This run uses the ASAP7 PDK with modified .lib files. The gates' delay, capacitance and power values were changed, so the results differ from those of the original ASAP7. The other PDK files (.lef, .gds, wire RC) are unchanged.

## src/rtl/lc2k_alu_stage.sv

```systemverilog
// LC2K execute stage: ALU (add/nor/sub-compare/pass) feeding a registered output
// backed by a one-entry skid buffer, plus a count of results handed downstream.
module lc2k_alu_stage (
    input  logic        clk,
    input  logic        reset,
    input  logic        flush,
    input  logic        inValid,
    output logic        inReady,
    input  logic [31:0] aluValA,
    input  logic [31:0] aluValB,
    input  logic [1:0]  aluOp,
    input  logic [2:0]  inDest,
    output logic        outValid,
    input  logic        outReady,
    output logic [31:0] aluResult,
    output logic        aluEqual,
    output logic [2:0]  outDest,
    output logic [15:0] opCount
);

    localparam logic [1:0] OP_ADD   = 2'd0;
    localparam logic [1:0] OP_NOR   = 2'd1;
    localparam logic [1:0] OP_EQ    = 2'd2;

    logic [31:0] w_result;
    logic        w_equal;
    logic        w_accept;
    logic        w_fire;

    logic        r_out_valid;
    logic [31:0] r_out_result;
    logic        r_out_equal;
    logic [2:0]  r_out_dest;

    logic        r_skid_valid;
    logic [31:0] r_skid_result;
    logic        r_skid_equal;
    logic [2:0]  r_skid_dest;

    logic [15:0] r_op_count;

    always_comb begin
        w_result = aluValB;
        case (aluOp)
            OP_ADD:  w_result = aluValA + aluValB;
            OP_NOR:  w_result = ~(aluValA | aluValB);
            OP_EQ:   w_result = aluValA - aluValB;
            default: w_result = aluValB;
        endcase
    end

    assign w_equal  = (aluValA == aluValB);
    // inReady depends only on the skid flop, so no outReady-to-inReady path exists.
    assign w_accept = inValid && !r_skid_valid;
    assign w_fire   = r_out_valid && outReady;

    always_ff @(posedge clk) begin
        if (reset) begin
            r_out_valid   <= 1'b0;
            r_out_result  <= '0;
            r_out_equal   <= 1'b0;
            r_out_dest    <= '0;
            r_skid_valid  <= 1'b0;
            r_skid_result <= '0;
            r_skid_equal  <= 1'b0;
            r_skid_dest   <= '0;
            r_op_count    <= '0;
        end else begin
            if (w_fire) begin
                r_op_count <= r_op_count + 16'd1;
            end

            if (flush) begin
                r_out_valid  <= 1'b0;
                r_skid_valid <= 1'b0;
            end else if (!r_out_valid || w_fire) begin
                if (r_skid_valid) begin
                    r_out_valid  <= 1'b1;
                    r_out_result <= r_skid_result;
                    r_out_equal  <= r_skid_equal;
                    r_out_dest   <= r_skid_dest;
                    r_skid_valid <= 1'b0;
                end else if (w_accept) begin
                    r_out_valid  <= 1'b1;
                    r_out_result <= w_result;
                    r_out_equal  <= w_equal;
                    r_out_dest   <= inDest;
                end else begin
                    r_out_valid  <= 1'b0;
                end
            end else if (w_accept) begin
                // OUT is stalled: park the new entry behind it.
                r_skid_valid  <= 1'b1;
                r_skid_result <= w_result;
                r_skid_equal  <= w_equal;
                r_skid_dest   <= inDest;
            end
        end
    end

    assign inReady   = !r_skid_valid;
    assign outValid  = r_out_valid;
    assign aluResult = r_out_result;
    assign aluEqual  = r_out_equal;
    assign outDest   = r_out_dest;
    assign opCount   = r_op_count;

endmodule
```

## config.mk

```make
export PLATFORM = asap7
export DESIGN_NAME = lc2k_alu_stage
export DESIGN_NICKNAME = d
export VERILOG_FILES = /design/src/rtl/lc2k_alu_stage.sv
export SDC_FILE = /design/constraint.sdc
export NUM_CORES = 1
export LEC_CHECK = 0
export BC_NLDM_LIB_FILES = /design/modified/asap7sc7p5t_AO_RVT_FF_nldm_211120.lib /design/modified/asap7sc7p5t_INVBUF_RVT_FF_nldm_220122.lib /design/modified/asap7sc7p5t_OA_RVT_FF_nldm_211120.lib /design/modified/asap7sc7p5t_SIMPLE_RVT_FF_nldm_211120.lib /design/modified/asap7sc7p5t_SEQ_RVT_FF_nldm_220123.lib
export BUFFER_PORTS_ARGS = -buffer_cell BUFx3_ASAP7_75t_R
export CAP_MARGIN = 20
export CORE_MARGIN = 1.2
export CORE_UTILIZATION = 35
export CORNER = BC
export CTS_CLUSTER_DIAMETER = 10
export DETAILED_ROUTE_END_ITERATION = 16
export HOLD_SLACK_MARGIN = 12.0
export PLACE_DENSITY = 0.5
export SLEW_MARGIN = 25
export SYNTH_ARGS = -nofsm -noshare
export SYNTH_HDL_FRONTEND = slang
export SYNTH_SLANG_ARGS = --single-unit
```

## constraint.sdc

```tcl
# times in ps, capacitances in fF
create_clock -name clk -period 280 [get_ports clk]
set_clock_uncertainty 20 [all_clocks]
set_input_delay 0 -clock clk [delete_from_list [all_inputs] [get_ports clk]]
set_output_delay 0 -clock clk [all_outputs]
set_load 3 [all_outputs]
```

## asap7_excerpts/config.mk

```make
# From asap7/config.mk (excerpt)
# A value set with ?= is a default, which the design's own settings replace.
export DONT_USE_CELLS          = *x1p*_ASAP7* *xp*_ASAP7*
export DONT_USE_CELLS          += SDF* ICG*
export IO_PLACER_H             ?= M4
export IO_PLACER_V             ?= M5
export MIN_ROUTING_LAYER       ?= M2
export MIN_CLK_ROUTING_LAYER   ?= M4
export MAX_ROUTING_LAYER       ?= M7
```

## asap7_excerpts/tech.lef

```lef
# From asap7/lef/asap7_tech_1x_201209.lef (excerpt)
LAYER M2
  TYPE ROUTING ;
  DIRECTION HORIZONTAL ;
  WIDTH 0.018 ;
  PITCH 0.045 0.036 ;
END M2
LAYER M3
  TYPE ROUTING ;
  DIRECTION VERTICAL ;
  PITCH 0.036 ;
  WIDTH 0.018 ;
END M3
LAYER M4
  TYPE ROUTING ;
  DIRECTION HORIZONTAL ;
  PITCH 0.048 ;
  WIDTH 0.024 ;
END M4
LAYER M5
  TYPE ROUTING ;
  DIRECTION VERTICAL ;
  PITCH 0.048 ;
  WIDTH 0.024 ;
END M5
LAYER M6
  TYPE ROUTING ;
  DIRECTION HORIZONTAL ;
  PITCH 0.064 ;
  WIDTH 0.032 ;
END M6
LAYER M7
  TYPE ROUTING ;
  DIRECTION VERTICAL ;
  PITCH 0.064 ;
  WIDTH 0.032 ;
  TYPE ROUTING ;
  DIRECTION VERTICAL ;
END M7
# From asap7/lef/asap7sc7p5t_28_R_1x_220121a.lef (excerpt)
SITE asap7sc7p5t
  CLASS CORE ;
  SIZE 0.054 BY 0.270 ;
END asap7sc7p5t
```

## asap7_excerpts/setRC.tcl

```tcl
# From asap7/setRC.tcl (excerpt)
# Resistance in kohm and capacitance in fF, per um of wire. Final timing uses extracted values instead.
set_layer_rc -layer M2 -resistance 4.62311E-02 -capacitance 1.84542E-01
set_layer_rc -layer M3 -resistance 3.63251E-02 -capacitance 1.53955E-01
set_layer_rc -layer M4 -resistance 2.03083E-02 -capacitance 1.89434E-01
set_layer_rc -layer M5 -resistance 1.93005E-02 -capacitance 1.71593E-01
set_layer_rc -layer M6 -resistance 1.18619E-02 -capacitance 1.76146E-01
set_layer_rc -layer M7 -resistance 1.25311E-02 -capacitance 1.47030E-01
set_wire_rc -signal -resistance 3.23151E-02 -capacitance 1.73323E-01
set_wire_rc -clock -resistance 5.13971E-02 -capacitance 1.44549E-01
```

## asap7_excerpts/modified/cells.lib

```liberty
/* modified .lib (not the original values) */
/* Excerpt of the modified library that the flow read. It holds, for a selection of cell families,
   the type with the most instances after synthesis (run 1). Some cells of the worst setup path
   after layout (run 1) are included. Delay tables are given for some arcs of that path, cut to the
   rows and columns near its slews and loads. Of an arc's conditions, only those that set its delay
   on the path are kept. The other tables are samples, cut to their first index points. Units and
   nominal conditions, the same in each file, are given once. Everything else is left out. */
/* /design/modified/asap7sc7p5t_AO_RVT_FF_nldm_211120.lib (modified) */
library (asap7sc7p5t_AO_RVT_FF_nldm_211120) {
  delay_model : table_lookup;
  capacitive_load_unit (1,ff);
  leakage_power_unit : "1pW";
  time_unit : "1ps";
  voltage_unit : "1V";
  nom_voltage : 0.77;
  lu_table_template (delay_template_7x7_x1) {
    variable_1 : input_net_transition;
    variable_2 : total_output_net_capacitance;
  }
  cell (AO21x1_ASAP7_75t_R) {
    area : 0.08748;
    leakage_power () {
      value : 123.023;
    }
    pin (Y) {
      direction : output;
      function : "(A1 * A2) + (B)";
      max_capacitance : 46.08;
    }
    pin (A1) {
      direction : input;
      capacitance : 0.558007;
      rise_capacitance : 0.558007;
      fall_capacitance : 0.550437;
    }
    pin (A2) {
      direction : input;
      capacitance : 0.570756;
      rise_capacitance : 0.570756;
      fall_capacitance : 0.570601;
    }
    pin (B) {
      direction : input;
      capacitance : 0.571017;
      rise_capacitance : 0.564136;
      fall_capacitance : 0.571017;
    }
  }
  cell (AO221x1_ASAP7_75t_R) {
    area : 0.1458;
    pin (Y) {
      direction : output;
      function : "(A1 * A2) + (B1 * B2) + (C)";
      max_capacitance : 46.08;
      timing () {
        related_pin : "B2";
        timing_sense : positive_unate;
        timing_type : combinational;
        when : "(A1 * !A2 * B1 * !C)";
        cell_fall (delay_template_7x7_x1) {
          index_1 ("5, 10");
          index_2 ("0.72, 1.44");
          values ( \
            "16.6537, 18.8388", \
            "17.6822, 19.8699" \
          );
        }
      }
    }
    pin (A1) {
      direction : input;
      capacitance : 0.471958;
      rise_capacitance : 0.465192;
      fall_capacitance : 0.471958;
    }
    pin (A2) {
      direction : input;
      capacitance : 0.441191;
      rise_capacitance : 0.438631;
      fall_capacitance : 0.441191;
    }
    pin (B1) {
      direction : input;
      capacitance : 0.513392;
      rise_capacitance : 0.513379;
      fall_capacitance : 0.513392;
    }
    pin (B2) {
      direction : input;
      capacitance : 0.483827;
      rise_capacitance : 0.483827;
      fall_capacitance : 0.47926;
    }
    pin (C) {
      direction : input;
      capacitance : 0.480971;
      rise_capacitance : 0.474019;
      fall_capacitance : 0.480971;
    }
  }
}
/* /design/modified/asap7sc7p5t_INVBUF_RVT_FF_nldm_220122.lib (modified) */
library (asap7sc7p5t_INVBUF_RVT_FF_nldm_211120) {
  lu_table_template (delay_template_7x7_x1) {
    variable_1 : input_net_transition;
    variable_2 : total_output_net_capacitance;
  }
  cell (BUFx2_ASAP7_75t_R) {
    area : 0.0729;
    leakage_power () {
      value : 156.561;
    }
    pin (Y) {
      direction : output;
      function : "A";
      max_capacitance : 92.16;
      timing () {
        related_pin : "A";
        timing_sense : positive_unate;
        timing_type : combinational;
        cell_rise (delay_template_7x7_x1) {
          index_1 ("10, 20");
          index_2 ("1.44, 2.88, 5.76");
          values ( \
            "7.7625, 9.00823, 11.2242", \
            "9.23816, 10.4761, 12.6864" \
          );
        }
      }
    }
    pin (A) {
      direction : input;
      capacitance : 0.496256;
      rise_capacitance : 0.496256;
      fall_capacitance : 0.495967;
    }
  }
  cell (INVx1_ASAP7_75t_R) {
    area : 0.04374;
    leakage_power () {
      value : 84.8021;
    }
    pin (Y) {
      direction : output;
      function : "!A";
      max_capacitance : 46.08;
      timing () {
        related_pin : "A";
        timing_sense : negative_unate;
        timing_type : combinational;
        cell_rise (delay_template_7x7_x1) {
          index_1 ("5, 10, 20, 40");
          index_2 ("1.44, 2.88, 5.76");
          values ( \
            "3.76594, 5.79746, 9.80436", \
            "4.64938, 6.67175, 10.6995", \
            "6.12394, 8.51938, 12.5493", \
            "8.15469, 11.3636, 16.2226" \
          );
        }
      }
    }
    pin (A) {
      direction : input;
      capacitance : 0.827296;
      rise_capacitance : 0.82725;
      fall_capacitance : 0.827296;
    }
  }
}
/* /design/modified/asap7sc7p5t_OA_RVT_FF_nldm_211120.lib (modified) */
library (asap7sc7p5t_OA_RVT_FF_nldm_211120) {
  lu_table_template (delay_template_7x7_x1) {
    variable_1 : input_net_transition;
    variable_2 : total_output_net_capacitance;
  }
  cell (OA211x2_ASAP7_75t_R) {
    area : 0.11664;
    leakage_power () {
      value : 271.379;
    }
    pin (Y) {
      direction : output;
      function : "(A1 * B * C) + (A2 * B * C)";
      max_capacitance : 92.16;
      timing () {
        related_pin : "A1";
        timing_sense : positive_unate;
        timing_type : combinational;
        cell_rise (delay_template_7x7_x1) {
          index_1 ("5, 10, 20");
          index_2 ("1.44, 2.88");
          values ( \
            "10.2603, 11.7891", \
            "11.0127, 12.4908", \
            "12.4614, 13.9754" \
          );
        }
      }
    }
    pin (A1) {
      direction : input;
      capacitance : 0.562813;
      rise_capacitance : 0.558105;
      fall_capacitance : 0.562813;
    }
    pin (A2) {
      direction : input;
      capacitance : 0.593236;
      rise_capacitance : 0.59287;
      fall_capacitance : 0.593236;
    }
    pin (B) {
      direction : input;
      capacitance : 0.454498;
      rise_capacitance : 0.454498;
      fall_capacitance : 0.447503;
    }
    pin (C) {
      direction : input;
      capacitance : 0.465151;
      rise_capacitance : 0.465151;
      fall_capacitance : 0.456708;
    }
  }
}
/* /design/modified/asap7sc7p5t_SIMPLE_RVT_FF_nldm_211120.lib (modified) */
library (asap7sc7p5t_SIMPLE_RVT_FF_nldm_250407) {
  lu_table_template (delay_template_7x7) {
    variable_1 : input_net_transition;
    variable_2 : total_output_net_capacitance;
  }
  power_lut_template (power_template_7x7) {
    variable_1 : input_transition_time;
    variable_2 : total_output_net_capacitance;
  }
  cell (AND2x2_ASAP7_75t_R) {
    area : 0.08748;
    cell_leakage_power : 252.235;
    leakage_power () {
      value : 252.235;
    }
    pin (Y) {
      direction : output;
      function : "(A * B)";
      max_capacitance : 92.16;
      timing () {
        related_pin : "B";
        timing_sense : positive_unate;
        timing_type : combinational;
        cell_rise (delay_template_7x7) {
          index_1 ("10, 20, 40");
          index_2 ("1.44, 2.88");
          values ( \
            "9.28429, 10.7346", \
            "10.8309, 12.2805", \
            "12.876, 14.3548" \
          );
        }
      }
      internal_power () {
        related_pin : "B";
        rise_power (power_template_7x7) {
          index_1 ("5, 10, 20");
          index_2 ("1.44, 2.88");
          values ( \
            "0.542826, 0.560953", \
            "0.534617, 0.550462", \
            "0.524288, 0.534088" \
          );
        }
      }
    }
    pin (A) {
      direction : input;
      capacitance : 0.706909;
      rise_capacitance : 0.706909;
      fall_capacitance : 0.692795;
    }
    pin (B) {
      direction : input;
      capacitance : 0.721264;
      rise_capacitance : 0.720174;
      fall_capacitance : 0.721264;
    }
  }
  cell (MAJx2_ASAP7_75t_R) {
    area : 0.13122;
    cell_leakage_power : 217.108;
    leakage_power () {
      value : 217.108;
    }
    pin (Y) {
      direction : output;
      function : "(A * B) + (A * C) + (B * C)";
      max_capacitance : 92.16;
      timing () {
        related_pin : "C";
        timing_sense : positive_unate;
        timing_type : combinational;
        when : "(A * !B)";
        cell_rise (delay_template_7x7) {
          index_1 ("5, 10");
          index_2 ("2.88, 5.76");
          values ( \
            "10.6606, 13.0454", \
            "11.251, 13.6379" \
          );
        }
      }
    }
    pin (A) {
      direction : input;
      capacitance : 0.693093;
      rise_capacitance : 0.693093;
      fall_capacitance : 0.692772;
    }
    pin (B) {
      direction : input;
      capacitance : 1.31323;
      rise_capacitance : 1.30163;
      fall_capacitance : 1.31323;
    }
    pin (C) {
      direction : input;
      capacitance : 1.13091;
      rise_capacitance : 1.12824;
      fall_capacitance : 1.13091;
    }
  }
  cell (NAND2x1_ASAP7_75t_R) {
    area : 0.08748;
    cell_leakage_power : 106.613;
    leakage_power () {
      value : 106.613;
    }
    pin (Y) {
      direction : output;
      function : "(!A) + (!B)";
      max_capacitance : 46.08;
      timing () {
        related_pin : "A";
        timing_sense : negative_unate;
        timing_type : combinational;
        cell_rise (delay_template_7x7) {
          index_1 ("5, 10, 20");
          index_2 ("0.72, 1.44");
          values ( \
            "5.35091, 6.73247", \
            "6.48185, 7.87166", \
            "8.48307, 10.1367" \
          );
        }
      }
    }
    pin (A) {
      direction : input;
      capacitance : 1.10056;
      rise_capacitance : 1.10056;
      fall_capacitance : 1.06622;
    }
    pin (B) {
      direction : input;
      capacitance : 1.10216;
      rise_capacitance : 1.10052;
      fall_capacitance : 1.10216;
    }
  }
  cell (NOR2x1_ASAP7_75t_R) {
    area : 0.08748;
    cell_leakage_power : 88.9934;
    leakage_power () {
      value : 88.9934;
    }
    pin (Y) {
      direction : output;
      function : "(!A * !B)";
      max_capacitance : 46.08;
      timing () {
        related_pin : "A";
        timing_sense : negative_unate;
        timing_type : combinational;
        cell_rise (delay_template_7x7) {
          index_1 ("5, 10");
          index_2 ("0.72, 1.44");
          values ( \
            "6.86443, 8.7756", \
            "8.09743, 10.0696" \
          );
        }
      }
    }
    pin (A) {
      direction : input;
      capacitance : 1.1766;
      rise_capacitance : 1.13697;
      fall_capacitance : 1.1766;
    }
    pin (B) {
      direction : input;
      capacitance : 1.19253;
      rise_capacitance : 1.19253;
      fall_capacitance : 1.19041;
    }
  }
  cell (OR2x2_ASAP7_75t_R) {
    area : 0.08748;
    pin (Y) {
      direction : output;
      function : "(A) + (B)";
      max_capacitance : 92.16;
      timing () {
        related_pin : "A";
        timing_sense : positive_unate;
        timing_type : combinational;
        cell_fall (delay_template_7x7) {
          index_1 ("20, 40, 80");
          index_2 ("2.88, 5.76");
          values ( \
            "12.3734, 14.6263", \
            "14.3103, 16.6247", \
            "17.112, 19.5064" \
          );
        }
      }
    }
    pin (A) {
      direction : input;
      capacitance : 0.654496;
      rise_capacitance : 0.640123;
      fall_capacitance : 0.654496;
    }
    pin (B) {
      direction : input;
      capacitance : 0.652128;
      rise_capacitance : 0.652128;
      fall_capacitance : 0.651477;
    }
  }
  cell (OR3x1_ASAP7_75t_R) {
    area : 0.08748;
    cell_leakage_power : 174.008;
    leakage_power () {
      value : 174.008;
    }
    pin (Y) {
      direction : output;
      function : "(A) + (B) + (C)";
      max_capacitance : 46.08;
    }
    pin (A) {
      direction : input;
      capacitance : 0.745212;
      rise_capacitance : 0.745212;
      fall_capacitance : 0.743812;
    }
    pin (B) {
      direction : input;
      capacitance : 0.699033;
      rise_capacitance : 0.685664;
      fall_capacitance : 0.699033;
    }
    pin (C) {
      direction : input;
      capacitance : 0.736746;
      rise_capacitance : 0.721806;
      fall_capacitance : 0.736746;
    }
  }
  cell (XNOR2x2_ASAP7_75t_R) {
    area : 0.16038;
    cell_leakage_power : 290.206;
    leakage_power () {
      value : 290.206;
    }
    pin (Y) {
      direction : output;
      function : "(A * B) + (!A * !B)";
      max_capacitance : 92.16;
      internal_power () {
        related_pin : "B";
        rise_power (power_template_7x7) {
          index_1 ("5, 10");
          index_2 ("1.44, 2.88, 5.76");
          values ( \
            "1.87064, 1.90016, 1.92521", \
            "1.85277, 1.88052, 1.90711" \
          );
        }
      }
    }
    pin (A) {
      direction : input;
      capacitance : 1.29869;
      rise_capacitance : 1.291;
      fall_capacitance : 1.29869;
    }
    pin (B) {
      direction : input;
      capacitance : 1.21721;
      rise_capacitance : 1.21721;
      fall_capacitance : 1.10186;
    }
  }
  cell (XOR2x2_ASAP7_75t_R) {
    area : 0.16038;
    pin (Y) {
      direction : output;
      function : "(A * !B) + (!A * B)";
      max_capacitance : 92.16;
      timing () {
        related_pin : "B";
        timing_sense : non_unate;
        timing_type : combinational;
        cell_rise (delay_template_7x7) {
          index_1 ("10, 20, 40");
          index_2 ("1.44, 2.88, 5.76");
          values ( \
            "18.0284, 19.8926, 23.0657", \
            "20.1301, 21.9927, 25.1674", \
            "23.2746, 25.1289, 28.2995" \
          );
        }
      }
    }
    pin (A) {
      direction : input;
      capacitance : 1.19499;
      rise_capacitance : 1.10246;
      fall_capacitance : 1.19499;
    }
    pin (B) {
      direction : input;
      capacitance : 1.29809;
      rise_capacitance : 1.29809;
      fall_capacitance : 1.29024;
    }
  }
}
/* /design/modified/asap7sc7p5t_SEQ_RVT_FF_nldm_220123.lib (modified) */
library (asap7sc7p5t_SEQ_RVT_FF_nldm_220123) {
  lu_table_template (delay_template_7x7) {
    variable_1 : input_net_transition;
    variable_2 : total_output_net_capacitance;
  }
  power_lut_template (passive_power_template_7x1) {
    variable_1 : input_transition_time;
  }
  cell (DFFHQNx1_ASAP7_75t_R) {
    area : 0.2916;
    leakage_power () {
      value : 241.117;
    }
    pin (QN) {
      direction : output;
      function : "IQN";
      max_capacitance : 46.08;
      timing () {
        related_pin : "CLK";
        timing_sense : non_unate;
        timing_type : rising_edge;
        cell_rise (delay_template_7x7) {
          index_1 ("5, 10, 20");
          index_2 ("0.72, 1.44");
          values ( \
            "32.7423, 35.9736", \
            "34.268, 37.4607", \
            "36.7549, 39.9883" \
          );
        }
      }
    }
    pin (CLK) {
      direction : input;
      capacitance : 0.589871;
      rise_capacitance : 0.584717;
      fall_capacitance : 0.589871;
      internal_power () {
        when : "(!D * !QN)";
        fall_power (passive_power_template_7x1) {
          index_1 ("5, 10");
          values ( \
            "1.06571, 1.05711" \
          );
        }
      }
    }
    pin (D) {
      direction : input;
      capacitance : 0.702125;
      rise_capacitance : 0.702125;
      fall_capacitance : 0.699759;
    }
    ff (IQN,IQNN) {
      clocked_on : "CLK";
      next_state : "!D";
    }
  }
}
```

(results with the modified .lib)
# ---- Word level (Yosys, flattened, before mapping)
# Index checks and enable logic that the tools add are counted.
dict set report classes {
  add_sub_neg 3
  eq_ne 3
  muxes 9
  bitwise 4
  n_reduce_logical 11
}
# cell n
set op_table {}
lappend op_table {{one-hot mux 32 bit (3 select lines)} 1}
lappend op_table {{2-to-1 mux 32 bit} 2}
lappend op_table {{adder 32 bit} 1}
lappend op_table {{== test 32 bit} 1}
lappend op_table {{inverter 32 bit} 1}
lappend op_table {{OR 32 bit} 1}
lappend op_table {{subtractor 32 bit} 1}
lappend op_table {{adder 16 x 1 -> 16 bit, second input constant} 1}
lappend op_table {{2-to-1 mux 3 bit} 2}
lappend op_table {{AND reduction 3 bit} 2}
lappend op_table {{2-to-1 mux 1 bit} 4}
lappend op_table {{OR reduction 3 bit} 1}
lappend op_table {{== test 2 x 1 -> 1 bit, second input constant} 1}
lappend op_table {{== test 2 bit, second input constant} 1}
lappend op_table {{logical AND 1 bit} 2}
lappend op_table {{logical NOT 1 bit} 2}
lappend op_table {{logical NOT 2 bit} 1}
lappend op_table {{inverter 1 bit} 2}
lappend op_table {{nonzero test 2 bit} 1}
lappend op_table {{OR reduction 2 bit} 1}
lappend op_table {{logical OR 1 bit} 1}
dict set report word_totals {
  regBits 90
  output_inout_bits 54
  wordCells 39
}

# ---- Longest topological paths before layout
# Gate-level depths: netlist (run 1).
dict set report logic_depth {
  depth_word 5
  ltp_mapped 14
}

# ---- Least setup slack after synthesis (run 1)
# OpenSTA, ideal clock, no wires.
dict set report synth_path {
  kind {reg-to-reg}
  from {register r_op_count[2] (netlist: opCount[2])}
  to {register r_op_count[15] (netlist: opCount[15])}
  arrival_ps 177.8
  t_required_ps 245.7
  path_slack_ps 67.9
  path_stages_with_launch 10
  path_buffers 0
  synth_period_minus_slack_ps 212.1
  cell_sequence {DFFHQNx1 -> OR5x1 -> OR4x1 -> OR3x1 -> OR3x1 -> OR3x1 -> OR3x1 -> OR2x2 -> XNOR2x2 -> AND2x2}
}
dict set report synth_via {
  elab_chain_cells 1
}
# item line
set synth_rtl {}
lappend synth_rtl {{start: declaration} 40} ;# logic [15:0] r_op_count;
lappend synth_rtl {{start signal: assignment} 70} ;# r_op_count <= r_op_count + 16'd1;
lappend synth_rtl {{adder 16 x 1 -> 16 bit} 70}
# Every way passes these cells.
# A chain may end at the register's enable or synchronous reset.

# ---- Worst setup path in the final report (run 1)
dict set report layout_path {
  from {input aluValA[0]}
  to {register r_skid_result[28]}
}
dict set report layout_via {
  elab_chain_cells 2
  elab_cells_between_ends 3
}
# item line
set layout_rtl {}
lappend layout_rtl {{start: declaration} 9} ;# input logic [31:0] aluValA,
lappend layout_rtl {{subtractor 32 bit or adder 32 bit (tied branches)} {47, 45}}
lappend layout_rtl {{one-hot mux 32 bit (3 select lines) (*)} 44} ;# case (aluOp)
lappend layout_rtl {{end signal: assignment} 94} ;# r_skid_result <= w_result;
lappend layout_rtl {{end: declaration} 36} ;# logic [31:0] r_skid_result;
# Every way passes the cells marked *; elsewhere a longest branch is shown, timed or not.

# ---- The excerpt's cells in the synthesized netlist (run 1)
# cell n area_um2
set synth_cell_usage {}
lappend synth_cell_usage {INVx1 149 6.517}
lappend synth_cell_usage {AND2x2 115 10.060}
lappend synth_cell_usage {BUFx2 110 8.019}
lappend synth_cell_usage {AO21x1 105 9.185}
lappend synth_cell_usage {DFFHQNx1 90 26.244}
lappend synth_cell_usage {OR3x1 86 7.523}
lappend synth_cell_usage {NAND2x1 85 7.436}
lappend synth_cell_usage {OA211x2 62 7.232}
lappend synth_cell_usage {XNOR2x2 58 9.302}
lappend synth_cell_usage {MAJx2 50 6.561}
lappend synth_cell_usage {NOR2x1 50 4.374}
lappend synth_cell_usage {OR2x2 32 2.799}
lappend synth_cell_usage {XOR2x2 31 4.972}
lappend synth_cell_usage {AO221x1 27 3.937}
lappend synth_cell_usage {{types not in the excerpt (31)} 367 45.023}
lappend synth_cell_usage {{all cells} 1417 159.184}

# ---- Cell delays on the worst setup path of the routed design (run 1)
# With extracted wires. A load is pins plus wire; the timer also models wire resistance, so a delay can differ from the table's value at that load.
dict set report layout_path_start {
  kind {input-to-reg}
  port_arrival_ps 0.0
}
# cell pins edges input_wire_delay_ps input_transition_ps output_load_fF arc_delay_ps
set layout_path_arcs {}
lappend layout_path_arcs {BUFx2 {A -> Y} {fall -> fall} 0.1 0.2 0.94 5.9}
lappend layout_path_arcs {BUFx2 {A -> Y} {fall -> fall} 0.2 3.1 1.54 6.9}
lappend layout_path_arcs {BUFx3 {A -> Y} {fall -> fall} 0.4 4.2 2.63 7.0}
lappend layout_path_arcs {BUFx2 {A -> Y} {fall -> fall} 0.2 4.4 4.82 9.3}
lappend layout_path_arcs {INVx1 {A -> Y} {fall -> rise} 0.9 9.3 3.24 6.9}
lappend layout_path_arcs {AND2x2 {B -> Y} {rise -> rise} 0.3 11.8 1.82 9.9}
lappend layout_path_arcs {FAx1 {CI -> CON} {rise -> fall} 0.1 5.6 3.23 11.5}
lappend layout_path_arcs {INVx1 {A -> Y} {fall -> rise} 0.3 21.2 1.92 7.0}
lappend layout_path_arcs {MAJx2 {C -> Y} {rise -> rise} 0.1 9.0 3.83 11.6}
lappend layout_path_arcs {AO211x2 {A2 -> Y} {rise -> rise} 0.8 9.6 1.15 17.5}
lappend layout_path_arcs {AO31x2 {A3 -> Y} {rise -> rise} 0.1 7.4 3.93 17.0}
lappend layout_path_arcs {AOI21x1 {A2 -> Y} {rise -> fall} 0.8 15.3 5.31 14.3}
lappend layout_path_arcs {OR2x2 {A -> Y} {fall -> fall} 1.2 26.7 3.74 13.5}
lappend layout_path_arcs {AO221x1 {B2 -> Y} {fall -> fall} 0.3 8.1 1.43 19.4}
lappend layout_path_arcs {XOR2x2 {B -> Y} {fall -> rise} 0.1 10.5 0.88 17.4}
lappend layout_path_arcs {AOI221x1 {A2 -> Y} {rise -> fall} 0.0 5.2 0.64 10.2}
lappend layout_path_arcs {BUFx2 {A -> Y} {fall -> fall} 0.1 18.6 0.71 9.0}
lappend layout_path_arcs {BUFx2 {A -> Y} {fall -> fall} 0.1 3.0 1.79 7.1}
lappend layout_path_arcs {BUFx2 {A -> Y} {fall -> fall} 0.1 4.3 1.11 6.8}
lappend layout_path_arcs {AOI21x1 {A2 -> Y} {fall -> rise} 0.1 3.3 0.57 5.8}
lappend layout_path_arcs {BUFx2 {A -> Y} {rise -> rise} 0.0 11.7 0.90 7.5}
dict set report layout_capture {
  arrival_ps 227.8
  t_required_ps 272.5
  path_slack_ps 44.7
}

(results with the modified .lib)
==> results_dict.tcl, run 1 <==
set metrics [dict create \
    syn_nets 1492 \
    grt_start_max_net_pins 53 \
    h-tree-depth 3 \
    setup_viol 0 \
    first_iter_violations 372 \
    cts.sinks 90 \
    vias_per_cell 7.61 \
    yosysSeqAreaShare 0.165 \
    insertion_delay_ps 23 \
    worst_slew_pin_slew_ps 99.9 \
    use_m2 0.249 \
    dieArea_sq_um 563 \
    first_pass_iters 4 \
    setup_slack_ps 44.7 \
    async_reset_ff_frac 0 \
    fin_tns_setup_ps 0 \
    wirelength_um 4960 \
    initial_core_util 0.355 \
    gp_congestion 0.589 \
    rsz0062_at_grt "no" \
    port_buffers 127 \
    nNetsFinal 1852 \
    n_antenna_cell 0 \
    hp-class "in -> reg" \
    overflow 0 \
    leakagePower_nw 260 \
    status "complete, no violations" \
    cp.required_ps 273 \
    critical_path_class "in -> reg" \
    synth_area_leaders "DFFHQNx1 (16%), AND2x2 (6.3%), XNOR2x2 (5.8%)" \
    ys_ff_latch 90 \
    synthesis.area_sq_um 159 \
    synth_cell_type_count 45 \
    ctsLongestPathBuffers 2 \
    finalMaxSlewViolations 0 \
    use_m4 0.0149 \
    route.vias.total 14700 \
    dp_cells 1591 \
    dp_slack_ps 56.7 \
    drv_cap 0 \
    p_per_area_nw_per_um2 10900 \
    grt_pass1_wl_um 7340 \
    die_w_um 23.7 \
    tritoncts "built" \
    synth_flop_cell "DFFHQNx1" \
    power.total_w 0.00210 \
    antenna_left 0 \
    drc 0 \
    fin_crit_ps 235 \
    clock.fmax_mhz 4250 \
    num_rows 78 \
    grt.total_usage 0.102 \
    layout.cells.non_filler 1937 \
    wl_per_cell_um 2.56 \
    hold_viol_final 0 \
    dp_hpwl_um 3720 \
    ios 128 \
    path_clk_slew_ps 11 \
    coreArea_sq_um 448 \
    cp_data_arrival_time_ps 228 \
    ys.warnings.count 1 \
    yosys.area.top_type "DFFHQNx1" \
    end_kind "register" \
    synth.avg_cell_area_sq_um 0.112 \
    relSlewSlack 0.688 \
    whs_ps 11.6 \
    fin_crit_sh 0.840 \
    layout-drive-gt1-share 0.513 \
    busiest_layer "M2" \
    cts_buffers 9 \
    syn_to_final_growth_pct 21.5 \
    synth_top_area_frac 0.165 \
    root_buffer "BUFx8" \
    die_height_um 23.7 \
    grt_pass1_vias 13100 \
    critPathMaxFanout 5 \
    cts_setup_buffers 0 \
    worstSetupStartpointType "primary input" \
    ir_worst_vdd_uv 5540 \
    m3_usage 0.209 \
    postSynthCellCount 1417 \
]
[cell families after synthesis]
kind of cell               synth area share
adders and majority gates            0.0425
buffers and inverters                0.0980
AOI/OAI and AO/OA                     0.313
DFF                                   0.165
xor gates and xnor gates             0.0897
and+or+nand+nor                       0.292
[placed cells by master, fill, tap and decap left out, drive strengths merged, types with 4 or more instances in the layout]
cell / instances
AOI22: 4
XOR2: 31
NAND3: 4
AO31: 12
NOR2: 50
OR3: 86
MAJ: 50
AO221: 27
AO32: 13
XNOR2: 58
AOI211: 18
OR2: 32
OR5: 5
DFFHQN: 90
AND5: 4
AND3: 71
AO22: 11
OAI21: 42
NAND2: 85
AND2: 115
OA211: 62
NOR3: 9
OA21: 47
AND4: 26
OR4: 22
AO21: 109
BUF: 480
AOI221: 10
INV: 153
AO211: 4
AOI21: 34
OA31: 6
[synth_stat cells, types with 12 or more instances]
cell	count
DFFHQNx1	90
XNOR2x2	58
AOI211x1	18
AND4x1	26
NAND2x1	85
OA211x2	62
OA21x2	47
AO31x2	12
BUFx2	110
AND2x2	115
OR4x1	22
OR2x2	32
AO221x1	27
NOR2x1	50
OR3x1	86
AND3x1	71
XOR2x2	31
AO32x1	13
MAJx2	50
AOI21x1	34
INVx1	149
OAI21x1	42
AO21x1	105
[worst max-delay path, cell delays in order]
cell and delay, ps:
BUFx2 6, BUFx2 7, BUFx3 7, BUFx2 9
INVx1 7, AND2x2 10, FAx1 12, INVx1 7
MAJx2 12, AO211x2 17, AO31x2 17, AOI21x1 14
OR2x2 14, AO221x1 19, XOR2x2 17, AOI221x1 10
BUFx2 9, BUFx2 7, BUFx2 7, AOI21x1 6
BUFx2 8
[path summary, 6_finish.rpt]
path	start	end	slack, ps	cells after the start
worst max-delay path	aluValA[0]	r_skid_result[28]	45	21
worst min-delay path	aluValA[21]	r_skid_result[21]	12	7
worst max register to register	outValid	opCount[15]	59	9
worst min register to register	r_skid_result[11]	r_skid_result[11]	17	2
[flip-flops by register name, summed over array words and instances (netlist names)]
name	cells
opCount	16
r_skid_valid	1
r_skid_dest	3
aluResult	32
outValid	1
outDest	3
r_skid_equal	1
r_skid_result	32
aluEqual	1
[through the flow]
step           instance area, sq um  utilization
2_1_floorplan                   159            -
3_3_place_gp                    167        0.372
3_5_place_dp                    167        0.372
4_1_cts                         193        0.431
5_1_grt                         193        0.431
6_report                        193        0.431
[final cells by class]
cell class | instances | area, sq um
fillers | 2510 | 255
inverters | 149 | 6.52
flip-flops and latches | 90 | 26.2
clock buffers | 11 | 2.04
clock inverters | 4 | 0.321
repair buffers | 469 | 36.3
multi-input cells | 1058 | 117
well taps | 156 | 4.55
[report_power, final]
| group | switching [W] | internal, W |
|---|---|---|
| combinational | 0.000481 | 0.000488 |
| clock | 0.000192 | 0.000178 |
| sequential | 0.0000116 | 0.000749 |
[per-layer routing]
metal / up-vias / wire length, um
M1: 5694 / -
M2: 8166 / 2070
M3: 778 / 2390
M4: 103 / 361
M5: 0 / 135
M6: 0 / 0
M7: - / 0
[what timing repair did]
| action | CTS | global route |
|---|---|---|
| setup endpoints to repair | 0 | 0 |
| endpoints found under the hold margin | 84 | 4 |
| hold buffers | 326 | 5 |
| gates resized for setup | 0 | 0 |
Note: power is estimated with default switching activity, not from simulation.
==> run 2: changes to the inputs <==
==> constraint.sdc (replaced) <==
# times in ps, capacitances in fF
create_clock -name clk -period 240 [get_ports clk]
set_clock_uncertainty 20 [all_clocks]
set_input_delay 0 -clock clk [delete_from_list [all_inputs] [get_ports clk]]
set_output_delay 0 -clock clk [all_outputs]
set_load 3 [all_outputs]
(results with the modified .lib)
==> run 2 against run 1 <==
Net effect:
- worst setup slack worse by 21 ps
- sequential power is 16% higher
- via count hardly changed
- clock power is 13% higher
- cell count is 0.83% higher
- count of clock-buffer cells in the layout stayed put
- largest power group unchanged
- highest routed layer unchanged
==> results_dict.tcl, run 2 (synthesis gave the netlist of run 1 again) <==
set metrics [dict create \
    vias_per_cell 7.54 \
    whs_ps 9.73 \
    wl_per_cell_um 2.51 \
    leakagePower_nw 262 \
    end_kind "register" \
    critPathMaxFanout 4 \
    p_per_area_nw_per_um2 12600 \
    num_rows 78 \
    power.total_w 0.00244 \
    root_buffer "BUFx8" \
    setup_viol 0 \
    cp.required_ps 234 \
    reg2reg_slack_ps 24 \
    fin_crit_sh 0.899 \
    cts.sinks 90 \
    placed_cell_area_sq_um 167 \
    nNetsFinal 1868 \
    ios 128 \
    gp_congestion 0.643 \
    wirelength_um 4900 \
    syn_to_final_growth_pct 22.2 \
    die_height_um 23.7 \
    n_antenna_cell 0 \
    port_buffers 127 \
    crit_buf_inv 0 \
    reg2reg_to "opCount[15]" \
    cp_data_arrival_time_ps 210 \
    die_w_um 23.7 \
    status "complete, no violations" \
    layout_common_cells "BUFx2 (340), INVx1 (149), BUFx3 (144), AND2x2 (115), AO21x1 (105)" \
    crit_slowest_cell "DFFHQNx1" \
    worst_slew_pin_slew_ps 106 \
    hold_viol_final 0 \
    antenna_left 0 \
    h-tree-depth 3 \
    drv_cap 0 \
    ir_worst_vdd_uv 7090 \
    clock.fmax_mhz 4630 \
    initial_core_util 0.355 \
    tritoncts "built" \
    ctsHoldBuffers 325 \
    finalInstanceArea_sq_um 194 \
    post_cts_resized 0 \
    relSlewSlack 0.670 \
    cts_buffers 9 \
    rsz0062_at_grt "no" \
    grt_pass1_vias 13000 \
    overflow 0 \
    fin_tns_setup_ps 0 \
    finalMaxSlewViolations 0 \
    wl_m4_um 340 \
    route.vias.total 14700 \
    path_clk_slew_ps 10 \
    worstSetupStartpointType "register" \
    reg2reg_depth 9 \
    worstHoldPathCells 6 \
    critPathTopFamily "simple AND/OR/NAND/NOR gates" \
    insertion_delay_ps 23 \
    layout_commonest_cell "BUFx2" \
    routed-wl-m3_um 2390 \
    coreArea_sq_um 448 \
    critical_path_class "reg -> reg" \
    drc 0 \
    layout-drive-gt1-share 0.517 \
    worstHoldStart "aluValB[17]" \
    ctsLongestPathBuffers 2 \
    first_pass_iters 4 \
    first_iter_violations 390 \
    fin_crit_ps 216 \
    wl_m2_um 2050 \
    grt_pass1_wl_um 7310 \
    hp-class "in -> reg" \
    hold_end "r_skid_result[17]" \
    reg2reg_from "opCount[2]" \
    grt_start_max_net_pins 53 \
    max_stage_delay_ps 43 \
    cts_setup_buffers 0 \
    dp_hpwl_um 3670 \
    crit_path_cell_trace "OR5x1 > OR4x1 > OR3x1 > OR3x1 > OR3x1 > OR3x1 > OR2x2 > XNOR2x2 > AND2x2" \
    cpMostUsedCell "OR3x1" \
    grt.total_usage 0.102 \
    dieArea_sq_um 563 \
]
run 2: cell types whose count changed in the layout (fill, tap and decap cells not counted):
| cell | change |
|---|---|
| BUFx3 | +8 |
| INVx2 | -1 |
| INVx3 | +1 |
| BUFx2 | +9 |
| BUFx12 | -1 |
run 2: worst max-delay path by stage:
| stage | start | end | depth (start not counted) |
|---|---|---|---|
| floorplan | opCount[2] | opCount[15] | 9 |
| global placement | opCount[2] | opCount[15] | 9 |
| detailed placement | opCount[2] | opCount[15] | 9 |
| CTS | opCount[2] | opCount[15] | 9 |
| global route | opCount[2] | opCount[15] | 9 |
| finish | opCount[2] | opCount[15] | 9 |
run 2: worst register-to-register path, stage by stage, from the launching register on:
cell and delay [ps]:
DFFHQNx1 43, OR5x1 25, OR4x1 21, OR3x1 18, OR3x1 17, OR3x1 17, OR3x1 15, OR2x2 10
XNOR2x2 14, AND2x2 8
run 2: final cells by class:
cell class                 instances  area [sq um]
sequential                        90          26.2
inverter                         149          6.52
tap                              156          4.55
clock buffer                      11          1.90
clock inverter                     4         0.335
fill                            2520           254
timing repair buffer             485          37.6
multi-input combinational       1058           117
run 2: power breakdown:
group / internal, W / switching, W
logic: 0.000576 / 0.000562
clock network: 0.000192 / 0.000225
registers: 0.000873 / 0.0000131
total: 0.00164 / 0.000801
run 2: per-stage QoR:
stage | util | worst slack [ps] | instances
finish | 0.434 | 24.1 | 1953
global route | 0.434 | 19.5 | 1953
CTS | 0.432 | 24.3 | 1938
detailed placement | 0.374 | 21.7 | 1598
global placement | 0.374 | 23.2 | 1598
floorplan | - | 27.9 | 1417
run 2: per-layer routing:
layer  vias up  part of all wire  global-route usage
M1        5726                 -                   -
M2        8173              0.42               0.246
M3         723              0.49               0.209
M4         111             0.069              0.0174
M5           0             0.025              0.0192
M6           0                 0                   0
M7           -                 0                   0
==> run 3: changes to the inputs <==
--- a/config.mk
+++ b/config.mk
@@ -8,7 +8,6 @@
 export BC_NLDM_LIB_FILES = /design/modified/asap7sc7p5t_AO_RVT_FF_nldm_211120.lib /design/modified/asap7sc7p5t_INVBUF_RVT_FF_nldm_220122.lib /design/modified/asap7sc7p5t_OA_RVT_FF_nldm_211120.lib /design/modified/asap7sc7p5t_SIMPLE_RVT_FF_nldm_211120.lib /design/modified/asap7sc7p5t_SEQ_RVT_FF_nldm_220123.lib
 export BUFFER_PORTS_ARGS = -buffer_cell BUFx3_ASAP7_75t_R
 export CAP_MARGIN = 20
-export CORE_MARGIN = 1.2
 export CORE_UTILIZATION = 35
 export CORNER = BC
 export CTS_CLUSTER_DIAMETER = 10
==> constraint.sdc (replaced) <==
# times in ps, capacitances in fF
create_clock -name clk -period 200 [get_ports clk]
set_clock_uncertainty 20 [all_clocks]
set_input_delay 0 -clock clk [delete_from_list [all_inputs] [get_ports clk]]
set_output_delay 0 -clock clk [all_outputs]
set_load 3 [all_outputs]
(results with the modified .lib)
==> run 3 against run 2 <==
Net effect:
- critical path depth is 10 higher
- flip-flop and latch count stayed put
- critical path type is now in -> reg
- cell count is 3.5% higher
- utilization is 1.4 points higher
- design area is 3.3% higher
- power is 22% higher
- wire length is 0.22% lower
- first-iteration DRC count is 30% lower
- via count is 1.1% higher
==> results_dict.tcl, run 3 (synthesis gave the netlist of run 1 again) <==
set metrics [dict create \
    status "complete, no violations" \
    cpMostUsedCell "BUFx2" \
    ios 128 \
    path_clk_slew_ps 11 \
    dp_hpwl_um 3800 \
    rsz0062_at_grt "no" \
    antenna_left 0 \
    gp_congestion 0.626 \
    nFillCells 2557 \
    cts_buffers 9 \
    cp.required_ps 192 \
    grt_start_max_net_pins 42 \
    layout.cells.non_filler 2021 \
    n_antenna_cell 0 \
    fin_crit_ps 196 \
    dieArea_sq_um 544 \
    busiest_layer "M2" \
    first_pass_iters 4 \
    syn_to_final_growth_pct 26.1 \
    leakagePower_nw 273 \
    p_per_area_nw_per_um2 14900 \
    crit_slowest_cell "AO221x1" \
    num_rows 78 \
    drv_cap 0 \
    cts.sinks 90 \
    root_buffer "BUFx8" \
    clock.fmax_mhz 5100 \
    first_iter_violations 274 \
    grt_pass1_wl_um 7370 \
    die_w_um 23.3 \
    tritoncts "built" \
    setup_viol 0 \
    dp_cells 1682 \
    layout_commonest_cell "BUFx2" \
    worst_slew_pin_slew_ps 66.0 \
    worstSetupStartpointType "primary input" \
    h-tree-depth 3 \
    use_m4 0.0170 \
    hp-class "in -> reg" \
    initial_core_util 0.355 \
    critical_path_class "in -> reg" \
    layout_common_cells "BUFx2 (322), BUFx3 (225), INVx1 (148), AND2x2 (115), AO21x1 (103)" \
    finalMaxSlewViolations 0 \
    use_m2 0.260 \
    critPathMaxFanout 4 \
    cp_data_arrival_time_ps 189 \
    wl_per_cell_um 2.42 \
    overflow 0 \
    coreArea_sq_um 448 \
    hold_viol_final 0 \
    wirelength_um 4890 \
    grt_pass1_vias 13600 \
    vias_per_cell 7.37 \
    max_stage_delay_ps 20 \
    drc 0 \
    relSlewSlack 0.794 \
    insertion_delay_ps 24 \
    final_util 0.448 \
    crit_path_cell_trace "BUFx2 > BUFx3 > BUFx2 > INVx2 > AND2x2 > FAx1 > INVx1 > MAJx2 > AO211x2 > AO31x2 > AOI21x1 > OR2x2 > AO221x1 > XOR2x2 > AOI221x1 > BUFx2 > BUFx2 > OAI21x1 > BUFx2" \
    ctsLongestPathBuffers 2 \
    end_kind "register" \
    die_height_um 23.3 \
    port_buffers 127 \
    nNetsFinal 1935 \
    layout-drive-gt1-share 0.537 \
    m3_usage 0.223 \
    fin_crit_sh 0.981 \
    ir_worst_vdd_uv 8690 \
    route.vias.total 14900 \
    grt.total_usage 0.107 \
]
[run 3: changes by cell type in the layout (fill, tap and decap cells not counted), sizes merged]
cell and change:
INV +3, BUF +65
[run 3: layer usage]
metal  up-vias  wire (um)
M5           0         92
M4          92        356
M2        8195       2040
M1        5861          -
M3         746       2400
M7           -          0
M6           0          0
[run 3: critical path, delay by kind of cell]
family,cells,cell delay (ps)
buf+inv,8,53
fa+ha+maj,2,19
xor+xnor,1,18
compound gates,6,75
simple gates,2,20
[run 3: final cells by class]
class	count	area, sq um	share of cell area
inverters	149	6.53	0.0325
multi-input cells	1058	117	0.585
repair buffers	552	43.9	0.219
flip-flops and latches	90	26.2	0.131
clock buffers	9	1.57	0.00784
clock inverters	7	0.627	0.00312
well taps	156	4.55	0.0227
[run 3: repair_timing]
item                                   CTS  global route
setup buffers                            0             1
endpoints found under the hold margin   90             0
setup endpoints to repair                0             3
hold buffers                           323             0
gates resized for setup                  0             2
[run 3: power by group]
part	switching (W)	internal, W	leakage [nW]	total (W)
registers	0.0000153	0.00105	23.6	0.00106
clock network	0.000300	0.000208	3.70	0.000508
logic	0.000686	0.000732	245	0.00142
total	0.00100	0.00199	273	0.00299
[run 3: final timing paths]
kind | depth (start not counted) | slack (ps) | to | start
setup reg to reg | 9 | 13 | opCount[15] | opCount[1]
setup / recovery | 19 | 4 | aluResult[28] | aluValA[0]
hold / removal | 7 | 12 | r_skid_result[1] | aluValB[1]
hold reg to reg | 2 | 17 | r_skid_result[23] | r_skid_result[23]
[run 3: per-stage QoR]
stage / hold slack [ps] / area (sq um) / TNS (ps) / total power, W / setup slack, ps
2_1_floorplan: -18.1 / 159 / -5.66 / 0.00211 / -5.66
3_3_place_gp: -11.8 / 175 / 0 / 0.00234 / 2.71
3_5_place_dp: -11.8 / 175 / 0 / 0.00235 / 2.08
4_1_cts: 12.0 / 201 / 0 / 0.00299 / 0.327
5_1_grt: 13.1 / 201 / 0 / 0.00306 / 0.0804
6_report: 12.5 / 201 / 0 / 0.00299 / 3.79
